`src/rtl/icache_fetch_prefetcher.sv`:
```
// Sequential OBI instruction prefetcher with a small response FIFO and redirect-aware discard.
// Optional same-cycle response bypass to decode: define ICACHE_FETCH_PREFETCHER_BYPASS_EN.
module icache_fetch_prefetcher #(
    parameter int FetchAddrWidth = 32,
    parameter int FetchDataWidth = 32,
    parameter int FifoDepth      = 4,
    parameter int MaxOutstanding = 2
) (
    input  logic                      clk_i,
    input  logic                      rst_ni,
    input  logic                      branch_i,
    input  logic [FetchAddrWidth-1:0] branch_addr_i,
    output logic                      instr_valid_o,
    input  logic                      instr_ready_i,
    output logic [FetchDataWidth-1:0] instr_rdata_o,
    output logic [FetchAddrWidth-1:0] instr_addr_o,
    output logic                      instr_err_o,
    output logic                      busy_o,
    output logic                      fetch_req_o,
    output logic [FetchAddrWidth-1:0] fetch_addr_o,
    input  logic                      fetch_gnt_i,
    input  logic                      fetch_rvalid_i,
    input  logic [FetchDataWidth-1:0] fetch_rdata_i,
    input  logic                      fetch_rerror_i
);

    localparam int Stride = FetchDataWidth / 8;
    localparam int CntW   = $clog2(MaxOutstanding + 2);
    localparam int PtrW   = $clog2(FifoDepth);
    localparam int FcntW  = $clog2(FifoDepth + 1);
    localparam logic [FetchAddrWidth-1:0] StrideA = FetchAddrWidth'(Stride);

    typedef enum logic {S_IDLE, S_FETCH} state_t;

    state_t                    r_state, w_state_nxt;
    logic [FetchAddrWidth-1:0] r_next_addr;
    logic [FetchAddrWidth-1:0] r_target;
    logic [FetchAddrWidth-1:0] r_rsp_addr;
    logic                      r_hold;
    logic                      r_redir;
    logic [CntW-1:0]           r_outstanding;
    logic [CntW-1:0]           r_discard;
    logic [PtrW-1:0]           r_wptr, r_rptr;
    logic [FcntW-1:0]          r_count;

    logic [FetchDataWidth-1:0] r_mem_data [FifoDepth];
    logic [FetchAddrWidth-1:0] r_mem_addr [FifoDepth];
    logic                      r_mem_err  [FifoDepth];

    logic                      w_credit, w_gnt, w_rv, w_pending, w_accept;
    logic                      w_fifo_empty, w_bypass, w_push, w_pop;
    logic [CntW-1:0]           w_out_nxt;
    logic [FetchAddrWidth-1:0] w_target;

    function automatic logic [FetchAddrWidth-1:0] align_addr(input logic [FetchAddrWidth-1:0] a);
        return a & ~(StrideA - FetchAddrWidth'(1));
    endfunction

    assign w_target  = align_addr(branch_addr_i);
    // Credit covers both in-flight words and buffered words so responses never need back-pressure.
    assign w_credit  = (r_outstanding < CntW'(MaxOutstanding)) &&
                       ((32'(r_count) + 32'(r_outstanding)) < 32'(FifoDepth));

    always_comb begin
        w_state_nxt = r_state;
        fetch_req_o = 1'b0;
        case (r_state)
            S_IDLE: begin
                if (branch_i) w_state_nxt = S_FETCH;
            end
            S_FETCH: begin
                fetch_req_o = r_hold | (~r_redir & w_credit);
            end
            default: w_state_nxt = S_IDLE;
        endcase
    end

    assign w_gnt        = fetch_req_o & fetch_gnt_i;
    assign w_rv         = fetch_rvalid_i;
    assign w_pending    = fetch_req_o & ~fetch_gnt_i;
    assign w_out_nxt    = r_outstanding + CntW'(w_gnt) - CntW'(w_rv);
    assign w_accept     = w_rv & (r_discard == '0) & ~branch_i;
    assign w_fifo_empty = (r_count == '0);

`ifdef ICACHE_FETCH_PREFETCHER_BYPASS_EN
    assign w_bypass = w_accept & w_fifo_empty;
`else
    assign w_bypass = 1'b0;
`endif

    assign w_push = w_accept & ~(w_bypass & instr_ready_i);
    assign w_pop  = ~w_fifo_empty & instr_ready_i & ~branch_i;

    assign instr_valid_o = ~w_fifo_empty | w_bypass;
    assign instr_rdata_o = w_bypass ? fetch_rdata_i :
                           (w_fifo_empty ? '0 : r_mem_data[r_rptr]);
    assign instr_addr_o  = w_bypass ? r_rsp_addr :
                           (w_fifo_empty ? '0 : r_mem_addr[r_rptr]);
    assign instr_err_o   = w_bypass ? fetch_rerror_i :
                           (w_fifo_empty ? 1'b0 : r_mem_err[r_rptr]);
    assign busy_o        = (r_outstanding != '0) | fetch_req_o;
    assign fetch_addr_o  = r_next_addr;

    always_ff @(posedge clk_i) begin
        if (!rst_ni) begin
            r_state       <= S_IDLE;
            r_next_addr   <= '0;
            r_target      <= '0;
            r_rsp_addr    <= '0;
            r_hold        <= 1'b0;
            r_redir       <= 1'b0;
            r_outstanding <= '0;
            r_discard     <= '0;
            r_wptr        <= '0;
            r_rptr        <= '0;
            r_count       <= '0;
        end else begin
            r_state       <= w_state_nxt;
            r_outstanding <= w_out_nxt;
            r_hold        <= w_pending;

            if (branch_i) begin
                r_discard <= w_out_nxt + CntW'(w_pending);
            end else if (w_rv && (r_discard != '0)) begin
                r_discard <= r_discard - CntW'(1);
            end

            // An ungranted request must finish at its old address before the new stream starts.
            if (branch_i) begin
                if (w_pending) begin
                    r_redir  <= 1'b1;
                    r_target <= w_target;
                end else begin
                    r_redir     <= 1'b0;
                    r_next_addr <= w_target;
                end
            end else if (r_redir && w_gnt) begin
                r_redir     <= 1'b0;
                r_next_addr <= r_target;
            end else if (w_gnt) begin
                r_next_addr <= r_next_addr + StrideA;
            end

            if (branch_i) begin
                r_rsp_addr <= w_target;
            end else if (w_accept) begin
                r_rsp_addr <= r_rsp_addr + StrideA;
            end

            if (branch_i) begin
                r_wptr  <= '0;
                r_rptr  <= '0;
                r_count <= '0;
            end else begin
                if (w_push) r_wptr <= r_wptr + PtrW'(1);
                if (w_pop)  r_rptr <= r_rptr + PtrW'(1);
                r_count <= r_count + FcntW'(w_push) - FcntW'(w_pop);
            end
        end
    end

    always_ff @(posedge clk_i) begin
        if (w_push) begin
            r_mem_data[r_wptr] <= fetch_rdata_i;
            r_mem_addr[r_wptr] <= r_rsp_addr;
            r_mem_err[r_wptr]  <= fetch_rerror_i;
        end
    end

    always_ff @(posedge clk_i) begin
        if (rst_ni) begin
            assert (!(w_rv && (r_outstanding == '0)));
            assert (!(w_gnt && !w_rv && (r_outstanding == CntW'(MaxOutstanding))));
            assert (!(w_push && !w_pop && (32'(r_count) == 32'(FifoDepth))));
        end
    end

endmodule

```
`config.mk`:
```
export PLATFORM = ihp-sg13g2
export DESIGN_NAME = icache_fetch_prefetcher
export DESIGN_NICKNAME = d
export VERILOG_FILES = /design/src/rtl/icache_fetch_prefetcher.sv
export SDC_FILE = /design/constraint.sdc
export NUM_CORES = 1
export LEC_CHECK = 0
export BUFFER_PORTS_ARGS = -buffer_cell sg13g2_buf_2
export CORE_ASPECT_RATIO = 0.9
export CORE_MARGIN = 20
export CORE_UTILIZATION = 35
export CTS_CLUSTER_DIAMETER = 100
export DETAILED_ROUTE_END_ITERATION = 8
export GPL_ROUTABILITY_DRIVEN = 0
export PLACE_DENSITY = 0.62
export SLEW_MARGIN = 20
export SYNTH_ARGS = -nofsm -noshare
export SYNTH_HDL_FRONTEND = slang
export SYNTH_SLANG_ARGS = --single-unit
```
`constraint.sdc`:
```
create_clock -name clk_i -period 3.5 [get_ports clk_i]
set_clock_uncertainty 0.2 [all_clocks]
set_input_delay 0.7 -clock clk_i [delete_from_list [all_inputs] [get_ports clk_i]]
set_output_delay 0.7 -clock clk_i [all_outputs]
set_load 0.01 [all_outputs]
```
* Word-level counts from Yosys, hierarchy flattened
Memories as Yosys holds them, arrays and structs flattened. A register that Yosys moved wholly into a read port is not among the register bits.
Cells that the tools add are included.
** Word-level totals
- Flip-flop bits (word level) :: 108
- Bits in latches :: 0
- Memory bits (writable) :: 260
- ROM bits :: 0
- Input bits :: 71
- Output and inout port bits :: 100
- Word-level logic and storage cells :: 82
- Memories :: 3
** Memories
- r_mem_addr :: words 4, bits a word 32, rd ports 1, clocked after memory_dff 1, write ports 1, line 47 : logic [FetchAddrWidth-1:0] r_mem_addr [FifoDepth];
- r_mem_data :: words 4, bits a word 32, rd ports 1, clocked after memory_dff 1, write ports 1, line 46 : logic [FetchDataWidth-1:0] r_mem_data [FifoDepth];
- r_mem_err :: words 4, bits a word 1, rd ports 1, clocked after memory_dff 1, write ports 1, line 48 : logic r_mem_err [FifoDepth];
** Operators by class
- Add/subtract/negate cells :: 11
- Multiply operators :: 0
- Div/mod/pow operators :: 0
- Order comparisons :: 2
- Eq/ne operators :: 1
- Shift operators :: 0
- Multiplexer cells :: 25
- Bitwise gates (word level) :: 14
- Reductions and logical operators :: 14
** Operators with widths (number)
- 32-bit 2-to-1 mux :: 8
- 32-bit by 3-bit adder with 32-bit output, second input constant :: 2
- 2-bit 2-to-1 mux :: 8
- 2-bit nonzero test :: 5
- 1-bit 2-to-1 mux :: 9
- 1-bit AND :: 7
- 1-bit inverter :: 5
- 2-bit by 1-bit adder with 2-bit output :: 2
- 2-bit by 1-bit adder with 2-bit output, second input constant :: 2
- 3-bit by 2-bit adder with 4-bit output :: 1
- 4-bit by 3-bit less-than comparator with 1-bit output, second input constant :: 1
- 2-bit AND reduction :: 2
- 3-bit by 1-bit adder with 3-bit output :: 1
- 1-bit logical AND :: 3
- 3-bit zero test :: 1
- 3-bit nonzero test :: 1
- 3-bit by 1-bit subtractor with 3-bit output :: 1
- 2-bit zero test :: 1
- 2-bit less-than comparator, second input constant :: 1
- 2-bit inequality test, second input constant :: 1
- 1-bit bitwise OR :: 2
- 2-bit OR reduction :: 1
- 2-bit by 1-bit subtractor with 2-bit output :: 1
- 2-bit by 1-bit subtractor with 2-bit output, second input constant :: 1

* Longest topological paths before layout
Gate-level depths: netlist of run 1.
- Depth in word-level cells :: 11
- Mapped depth :: 11
- Mapped depth without buffers :: 6

* Least setup slack after synthesis of run 1
OpenSTA, ideal clock, no wires.
- Path type :: register -> output
- Start :: reg (tool-made name)
- End :: out instr_addr_o[10]
- Arrival :: 1.119 ns
- Required time :: 2.600 ns
- Setup slack :: 1.481 ns
- Stages on the path, launching flop included :: 5
- Path buffers :: 2
- Cells stage by stage :: dfrbpq_1 -> buf_1 -> buf_1 -> mux4_1 -> and2_1
** RTL lines
- to (decl) :: line 16 : output logic [FetchAddrWidth-1:0] instr_addr_o,

==> impl_metrics.ini, run 1 <==
[drt]
wl_metal3_microns = 30200
drt_wl_total_microns = 62400
via_count = 12000
wl_per_cell_microns = 30.2
drtPass1Iterations = 4
wl_metal2_microns = 31600
wl_metal4_microns = 636
drt_iter0_markers = 437
avgViaCountPerCell = 5.79
drc = 0
antenna_left = 0

[job]
cap_viol_max_count = 0

[logic_synthesis]
synth_area_leaders = dfrbpq_1 (54%), mux2_1 (14%), mux4_1 (7.4%), o21ai_1 (2.5%), a21oi_1 (2.4%)
yosys.area.top_type = dfrbpq_1
synth_top_cell_area_share = 0.540
synth.avg_cell_area_sq_um = 21.4
synthesis.area_sq_um = 32500
yosys_warnings = 1
syn_inst = 1516
synth-seq-cells = 358
yosysSeqAreaShare = 0.540
yosysUniqueCellTypes = 36

[grt]
grt_max_degree = 9
grt-ovfl-total = 0
grt_pass1_wl_microns = 94900
grt_usage = 0.0682
grt_pass1_vias = 13200
antenna_found_initial = 0

[sta]
setup_viol = 0
slew_violations = 0
fin_hold_ws_ns = 0.0836
finalCriticalPeriod_ns = 2.65
drv_fanout = 0
fin_crit_sh = 0.758
max_freq_mhz = 377
rsz0062_at_grt = false
tightest_slew_ns = 0.531
fin_tns_setup_ns = 0
relSlewSlack = 0.788
hold_viol_final = 0

[critical_path]
start_kind = flop
reg2regPathDepth = 7
worstPathArrival_ns = 1.75
end_kind = output pin
rrSetupSlack_ns = 1.29
critPathRequiredTime_ns = 2.60
crit_path_max_fanout = 8
worst-setup-path-type = reg2out
r2r-start = fetch_addr_o[2]
r2r-end = fetch_addr_o[17]

[cells_and_area]
final_cells = 2064
nets = 2132
layout_common_cells = dfrbpq_1 (358), tiehi (358), mux2_1 (257)
syn_to_final_growth_pct = 18.8
utilization = 0.424
antenna_cells = 0
drive_gt1_frac = 0.118

[clock_network]
cts_inserted_buffers = 54
cts.sinks = 358
path_clk_slew_ns = 0.02
cts-root-buf = buf_16
hold_buffers = 0
cts_setup_buffers = 0
clock_latency_ns = 0.28
clk_path_buf_depth = 3
ctsHtreeMaxLevel = 3
post_cts_resized = 0
tritoncts = built

[power]
ir_drop_uv = 3230
p_leak_nw = 3490
p_per_area_nw_per_um2 = 285

[min_path]
hold_class = reg2reg
min_from = r_mem_addr[3][15]
min_path_cells = 2
worstHoldEndpoint = r_mem_addr[3][15]

[floorplan]
fp.coreArea_sq_um = 90900
dieArea_sq_um = 119000
rows = 75
die_w_microns = 361
nWellTaps = 0
ios = 171
die_h_microns = 329
initial_core_util = 0.357

[place]
place_inst = 2005
post-dp-hpwl_microns = 49000
port_buffers = 164

[status]
status = complete, no violations
kinds of logic after synthesis:
group,count (synthesis),share of synthesized area
AND/OR/NAND/NOR,371,0.103
flip-flops,358,0.540
multiplexers,320,0.218
buffers and inverters,213,0.0570
AO/OA/AOI/OAI,203,0.0597
XOR/XNOR,49,0.0219
other,2,0.000447
metrics by stage:
stage               area (sq um)  power (mW)  worst slack (ns)
finish                     38600        11.0             0.849
detailed placement         36000        7.44             0.757
floorplan                  35100        7.14              1.48
CTS                        38600        11.1             0.753
global route               38600        11.3             0.655
global placement           36000        7.41             0.789
worst max-delay path by stage:
| stage | cells after the start | slack [ns] | from | endpoint |
|---|---|---|---|---|
| 6_report | 6 | 0.85 | flop | instr_rdata_o[18] |
| 5_1_grt | 6 | 0.66 | flop | instr_rdata_o[31] |
| 4_1_cts | 6 | 0.75 | flop | instr_rdata_o[31] |
| 3_5_place_dp | 9 | 0.76 | fetch_rvalid_i | r_mem_data[2][20] |
| 3_3_place_gp | 9 | 0.79 | fetch_rvalid_i | r_mem_data[2][25] |
| 2_1_floorplan | 4 | 1.48 | flop | instr_addr_o[10] |
layout make-up:
class                           instances  area (sq um)
Timing Repair Buffer                  307          2550
Clock buffer                           57          2590
Multi-Input combinational cell        943         13100
Clock inverter                          2          10.9
Inverter                               35           191
Fill cell                            5387         52300
Tie cell                              362          2630
Sequential cell                       358         17500
flip-flops by register name, summed over array words and instances, names as in the netlist, named ones only:
name and cells:
r_discard 2, r_outstanding 2, r_count 3, r_wptr 2
r_target 30, fetch_addr_o 30, r_mem_data 128, r_rptr 2
r_hold 1, r_rsp_addr 30, r_state 1, r_mem_addr 120
r_mem_err 4, r_redir 1
synth_stat cells (all sizes together):
library cell / number
dfrbpq: 358
mux2: 257
buf: 178
nand2: 89
o21ai: 89
a21oi: 88
and2: 87
mux4: 63
nor2: 50
nand3: 47
inv: 35
xnor2: 33
nor3: 23
nand4: 19
xor2: 16
and4: 11
nand2b: 11
a22oi: 10
nor2b: 9
nor4: 9
a21o: 8
a221oi: 8
or2: 5
nand3b: 4
and3: 3
or3: 3
or4: 1
tiehi: 1
tielo: 1
worst max-delay path: stages, from the launching register on:
cell      delay [ns]
dfrbpq_1        0.37
buf_4           0.22
buf_1           0.16
buf_2           0.25
mux4_1          0.30
and2_1          0.09
buf_2           0.08
metal layers:
layer / vias up / global-route usage / part of all wire
Metal3: 138 / 0.121 / 0.48
Metal2: 5431 / 0.155 / 0.51
Metal5: - / 0 / 0
Metal1: 6381 / - / -
Metal4: 0 / 0 / 0.010
power by group:
| part | internal, mW | switching (mW) | total [mW] |
|---|---|---|---|
| combinational | 0.539 | 0.411 | 0.950 |
| clock | 2.37 | 1.23 | 3.60 |
| sequential | 6.23 | 0.216 | 6.45 |
| total | 9.14 | 1.86 | 11.0 |
Power figures use the tool's default switching activity.
==> run 2, diff against run 1 <==
--- a/config.mk
+++ b/config.mk
@@ -5,6 +5,7 @@
 export SDC_FILE = /design/constraint.sdc
 export NUM_CORES = 1
 export LEC_CHECK = 0
+export ABC_AREA = 1
 export BUFFER_PORTS_ARGS = -buffer_cell sg13g2_buf_2
 export CORE_ASPECT_RATIO = 0.9
 export CORE_MARGIN = 20
@@ -12,7 +13,7 @@
 export CTS_CLUSTER_DIAMETER = 100
 export DETAILED_ROUTE_END_ITERATION = 8
 export GPL_ROUTABILITY_DRIVEN = 0
-export PLACE_DENSITY = 0.62
+export PLACE_DENSITY = 0.64
 export SLEW_MARGIN = 20
 export SYNTH_ARGS = -nofsm -noshare
 export SYNTH_HDL_FRONTEND = slang
==> constraint.sdc (replaced) <==
create_clock -name clk_i -period 2.2 [get_ports clk_i]
set_clock_uncertainty 0.2 [all_clocks]
set_input_delay 0.44 -clock clk_i [delete_from_list [all_inputs] [get_ports clk_i]]
set_output_delay 0.44 -clock clk_i [all_outputs]
set_load 0.01 [all_outputs]
==> run 2 against run 1 <==
Synthesized area hardly changed. Final cell count is 41% higher. Power is 54% higher. Clock power is 60% higher. Synthesized cell count is 41% higher. Largest cell class unchanged. Non-clock buffer count is 224 higher. Wire length is 11% higher. The run now ends with negative setup slack unresolved. Global-route usage is 0.75 points higher. Sequential cell count stayed put.
==> impl_metrics.ini, run 2 <==
[status]
status = finished, violations left
violations = negative setup slack

[clock_network]
clock_latency_ns = 0.28
tritoncts = built
path_clk_slew_ns = 0.03
cts_inserted_buffers = 54
clk_path_buf_depth = 3
hold_buffers = 0
cts-root-buf = buf_16
cts.sinks = 358
ctsHtreeMaxLevel = 3

[sta]
relSlewSlack = 0.901
fin_tns_setup_ns = -4.81
drv_fanout = 0
tightest_slew_ns = 0.248
slew_violations = 0
hold_viol_final = 0
finalCriticalPeriod_ns = 2.59
fin_hold_ws_ns = 0.0842
layout_setup_ws_ns = -0.387
rsz0062_at_grt = true
fin_crit_sh = 1.18
max_freq_mhz = 386
setup_viol = 21

[cells_and_area]
design_area_sq_um = 40800
multi_input_area_sq_um = 12300
utilization = 0.449
nets = 2971
layout_common_cells = tiehi (358), dfrbpq_1 (352), o21ai_1 (337)
seq_area_sq_um = 17500
reg_top3 = r_mem_data (128), r_mem_addr (120)
syn_to_final_growth_pct = 25.7
largest_register_ffs = 128
drive_gt1_frac = 0.118
final_common_cell = tiehi
top_register = r_mem_data
antenna_cells = 0
nFillCells = 5521
final_cells = 2903

[logic_synthesis]
synth-simple-area-share = 0.165
synth_comb_area_leader = compound AO/OA/AOI/OAI gates
yosys.area.top_type = dfrbpq_1
synth_most_common_cell = dfrbpq_1
ys_top_cells_by_count = dfrbpq_1 (358), o21ai_1 (337), a21oi_1 (320)
synth-seq-cells = 358
synth-xor-area-share = 0.0121
synth.mux.area_fraction = 0
synth_top_cell_area_share = 0.541
synthFlopType = dfrbpq_1
synthesis.area_sq_um = 32400
yosysUniqueCellTypes = 31
synth_area_leaders = dfrbpq_1 (54%), o21ai_1 (9.4%), a21oi_1 (9.0%), nand2_1 (5.8%), nand2b_1 (3.7%)
synth.avg_cell_area_sq_um = 15.2
syn_inst = 2139
synth_compound_area_frac = 0.201
yosys_warnings = 1
yosysSeqAreaShare = 0.541

[drt]
via_count = 16000
drc = 0
antenna_left = 0
drt_wl_total_microns = 69400
wl_metal4_microns = 1540
drtPass1Iterations = 4
wl_metal3_microns = 32900
drt_iter0_markers = 710
avgViaCountPerCell = 5.50
wl_metal2_microns = 34900
wl_per_cell_microns = 23.9

[critical_path]
crit_path_max_fanout = 4
end_kind = flop
r2r-end = fetch_addr_o[28]
worstPathArrival_ns = 2.55
start_kind = flop
reg2regPathDepth = 24
r2r-start = fetch_addr_o[3]
worst-setup-path-type = reg2reg
critPathRequiredTime_ns = 2.16
rrSetupSlack_ns = -0.39

[floorplan]
nWellTaps = 0
rows = 75
dieArea_sq_um = 119000
die_h_microns = 329
die_w_microns = 361
ios = 171
fp.coreArea_sq_um = 90900
initial_core_util = 0.357

[place]
port_buffers = 164
place_inst = 2780
post-dp-hpwl_microns = 53300
dpl_cell_area_sq_um = 37600
dpl_worst_slack_ns = -0.258

[grt]
grt_max_degree = 9
grt_pass1_vias = 16300
grt_usage = 0.0757
grt-ovfl-total = 0
grt_pass1_wl_microns = 108000
antenna_found_initial = 0

[power]
ir_drop_uv = 12800
p_per_area_nw_per_um2 = 415
p_leak_nw = 3340
p_total_mw = 16.9

[job]
cap_viol_max_count = 0

[min_path]
min_path_cells = 2
worstHoldEndpoint = r_mem_data[0][24]
hold_class = reg2reg
min_from = r_mem_data[0][24]
[run 2: cell types whose count changed in the layout (fill, tap and decap cells not counted), sizes merged, moves of 120 or more]
cell and delta:
o21ai +248, nand2b +120, inv +179, a21oi +235, mux2 -257, buf +224, nand2 +182
[run 2: how the worst max path moves through the flow]
| stage | from | endpoint | slack (ns) |
|---|---|---|---|
| floorplan | fetch_addr_o[2] | fetch_addr_o[29] | -0.40 |
| global placement | fetch_addr_o[3] | fetch_addr_o[30] | -0.21 |
| detailed placement | r_rsp_addr[3] | r_rsp_addr[31] | -0.26 |
| CTS | r_rsp_addr[5] | r_rsp_addr[31] | -0.26 |
| global route | fetch_addr_o[3] | fetch_addr_o[28] | -0.61 |
| finish | fetch_addr_o[3] | fetch_addr_o[28] | -0.39 |
[run 2: critical path: stages (launching register included)]
cell and delay (ns):
dfrbpq_2 0.19, nand2_2 0.06, nor2b_2 0.06, nand2_2 0.05
nor2b_2 0.07, nand2_2 0.06, nor2_2 0.08, nand2_2 0.08
nor2_2 0.08, buf_1 0.09, nand2_2 0.05, nor2b_2 0.06
nand3_1 0.15, nor3_2 0.12, nand4_1 0.16, nor3_2 0.11
nand4_1 0.16, nor3_2 0.15, buf_2 0.12, inv_2 0.03
o21ai_1 0.09, nand2_1 0.08, nand2_2 0.04, nand2_2 0.05
a21oi_2 0.06
[run 2: logic make-up (layout without fill, tap and decap cells)]
kind of cell | count (synthesis) | in the layout
AOI/OAI and AO/OA | 704 | 704
buffers and inverters | 400 | 804
other | 2 | 362
DFF | 358 | 358
and+or+nand+nor | 648 | 648
xor gates and xnor gates | 27 | 27
[run 2: area by class of cell]
type	instances	share of cell area
Inverter	214	0.0290
Clock inverter	2	0.000267
Multi-Input combinational cell	1379	0.302
Clock buffer	57	0.0634
Tie cell	362	0.0644
Timing Repair Buffer	531	0.110
Sequential cell	358	0.430
[run 2: metal layers]
layer / vias to the layer above / global-route usage / share of wire
Metal5: - / 0 / 0
Metal4: 0 / 0.000791 / 0.022
Metal3: 292 / 0.132 / 0.47
Metal2: 7153 / 0.174 / 0.50
Metal1: 8510 / - / -
[run 2: timing repair]
action / 4_1_cts / 5_1_grt
resized for setup: 15 / 29
hold endpoints to repair: 0 / 0
endpoints found under the setup margin: 61 / 70
pin swaps: 5 / 14
setup buffers: 82 / 27
[run 2: report_power, final]
| group | switching (mW) | internal [mW] |
|---|---|---|
| Clock | 1.98 | 3.77 |
| Combinational | 0.787 | 0.569 |
| Sequential | 0.208 | 9.61 |
| Total | 2.98 | 13.9 |
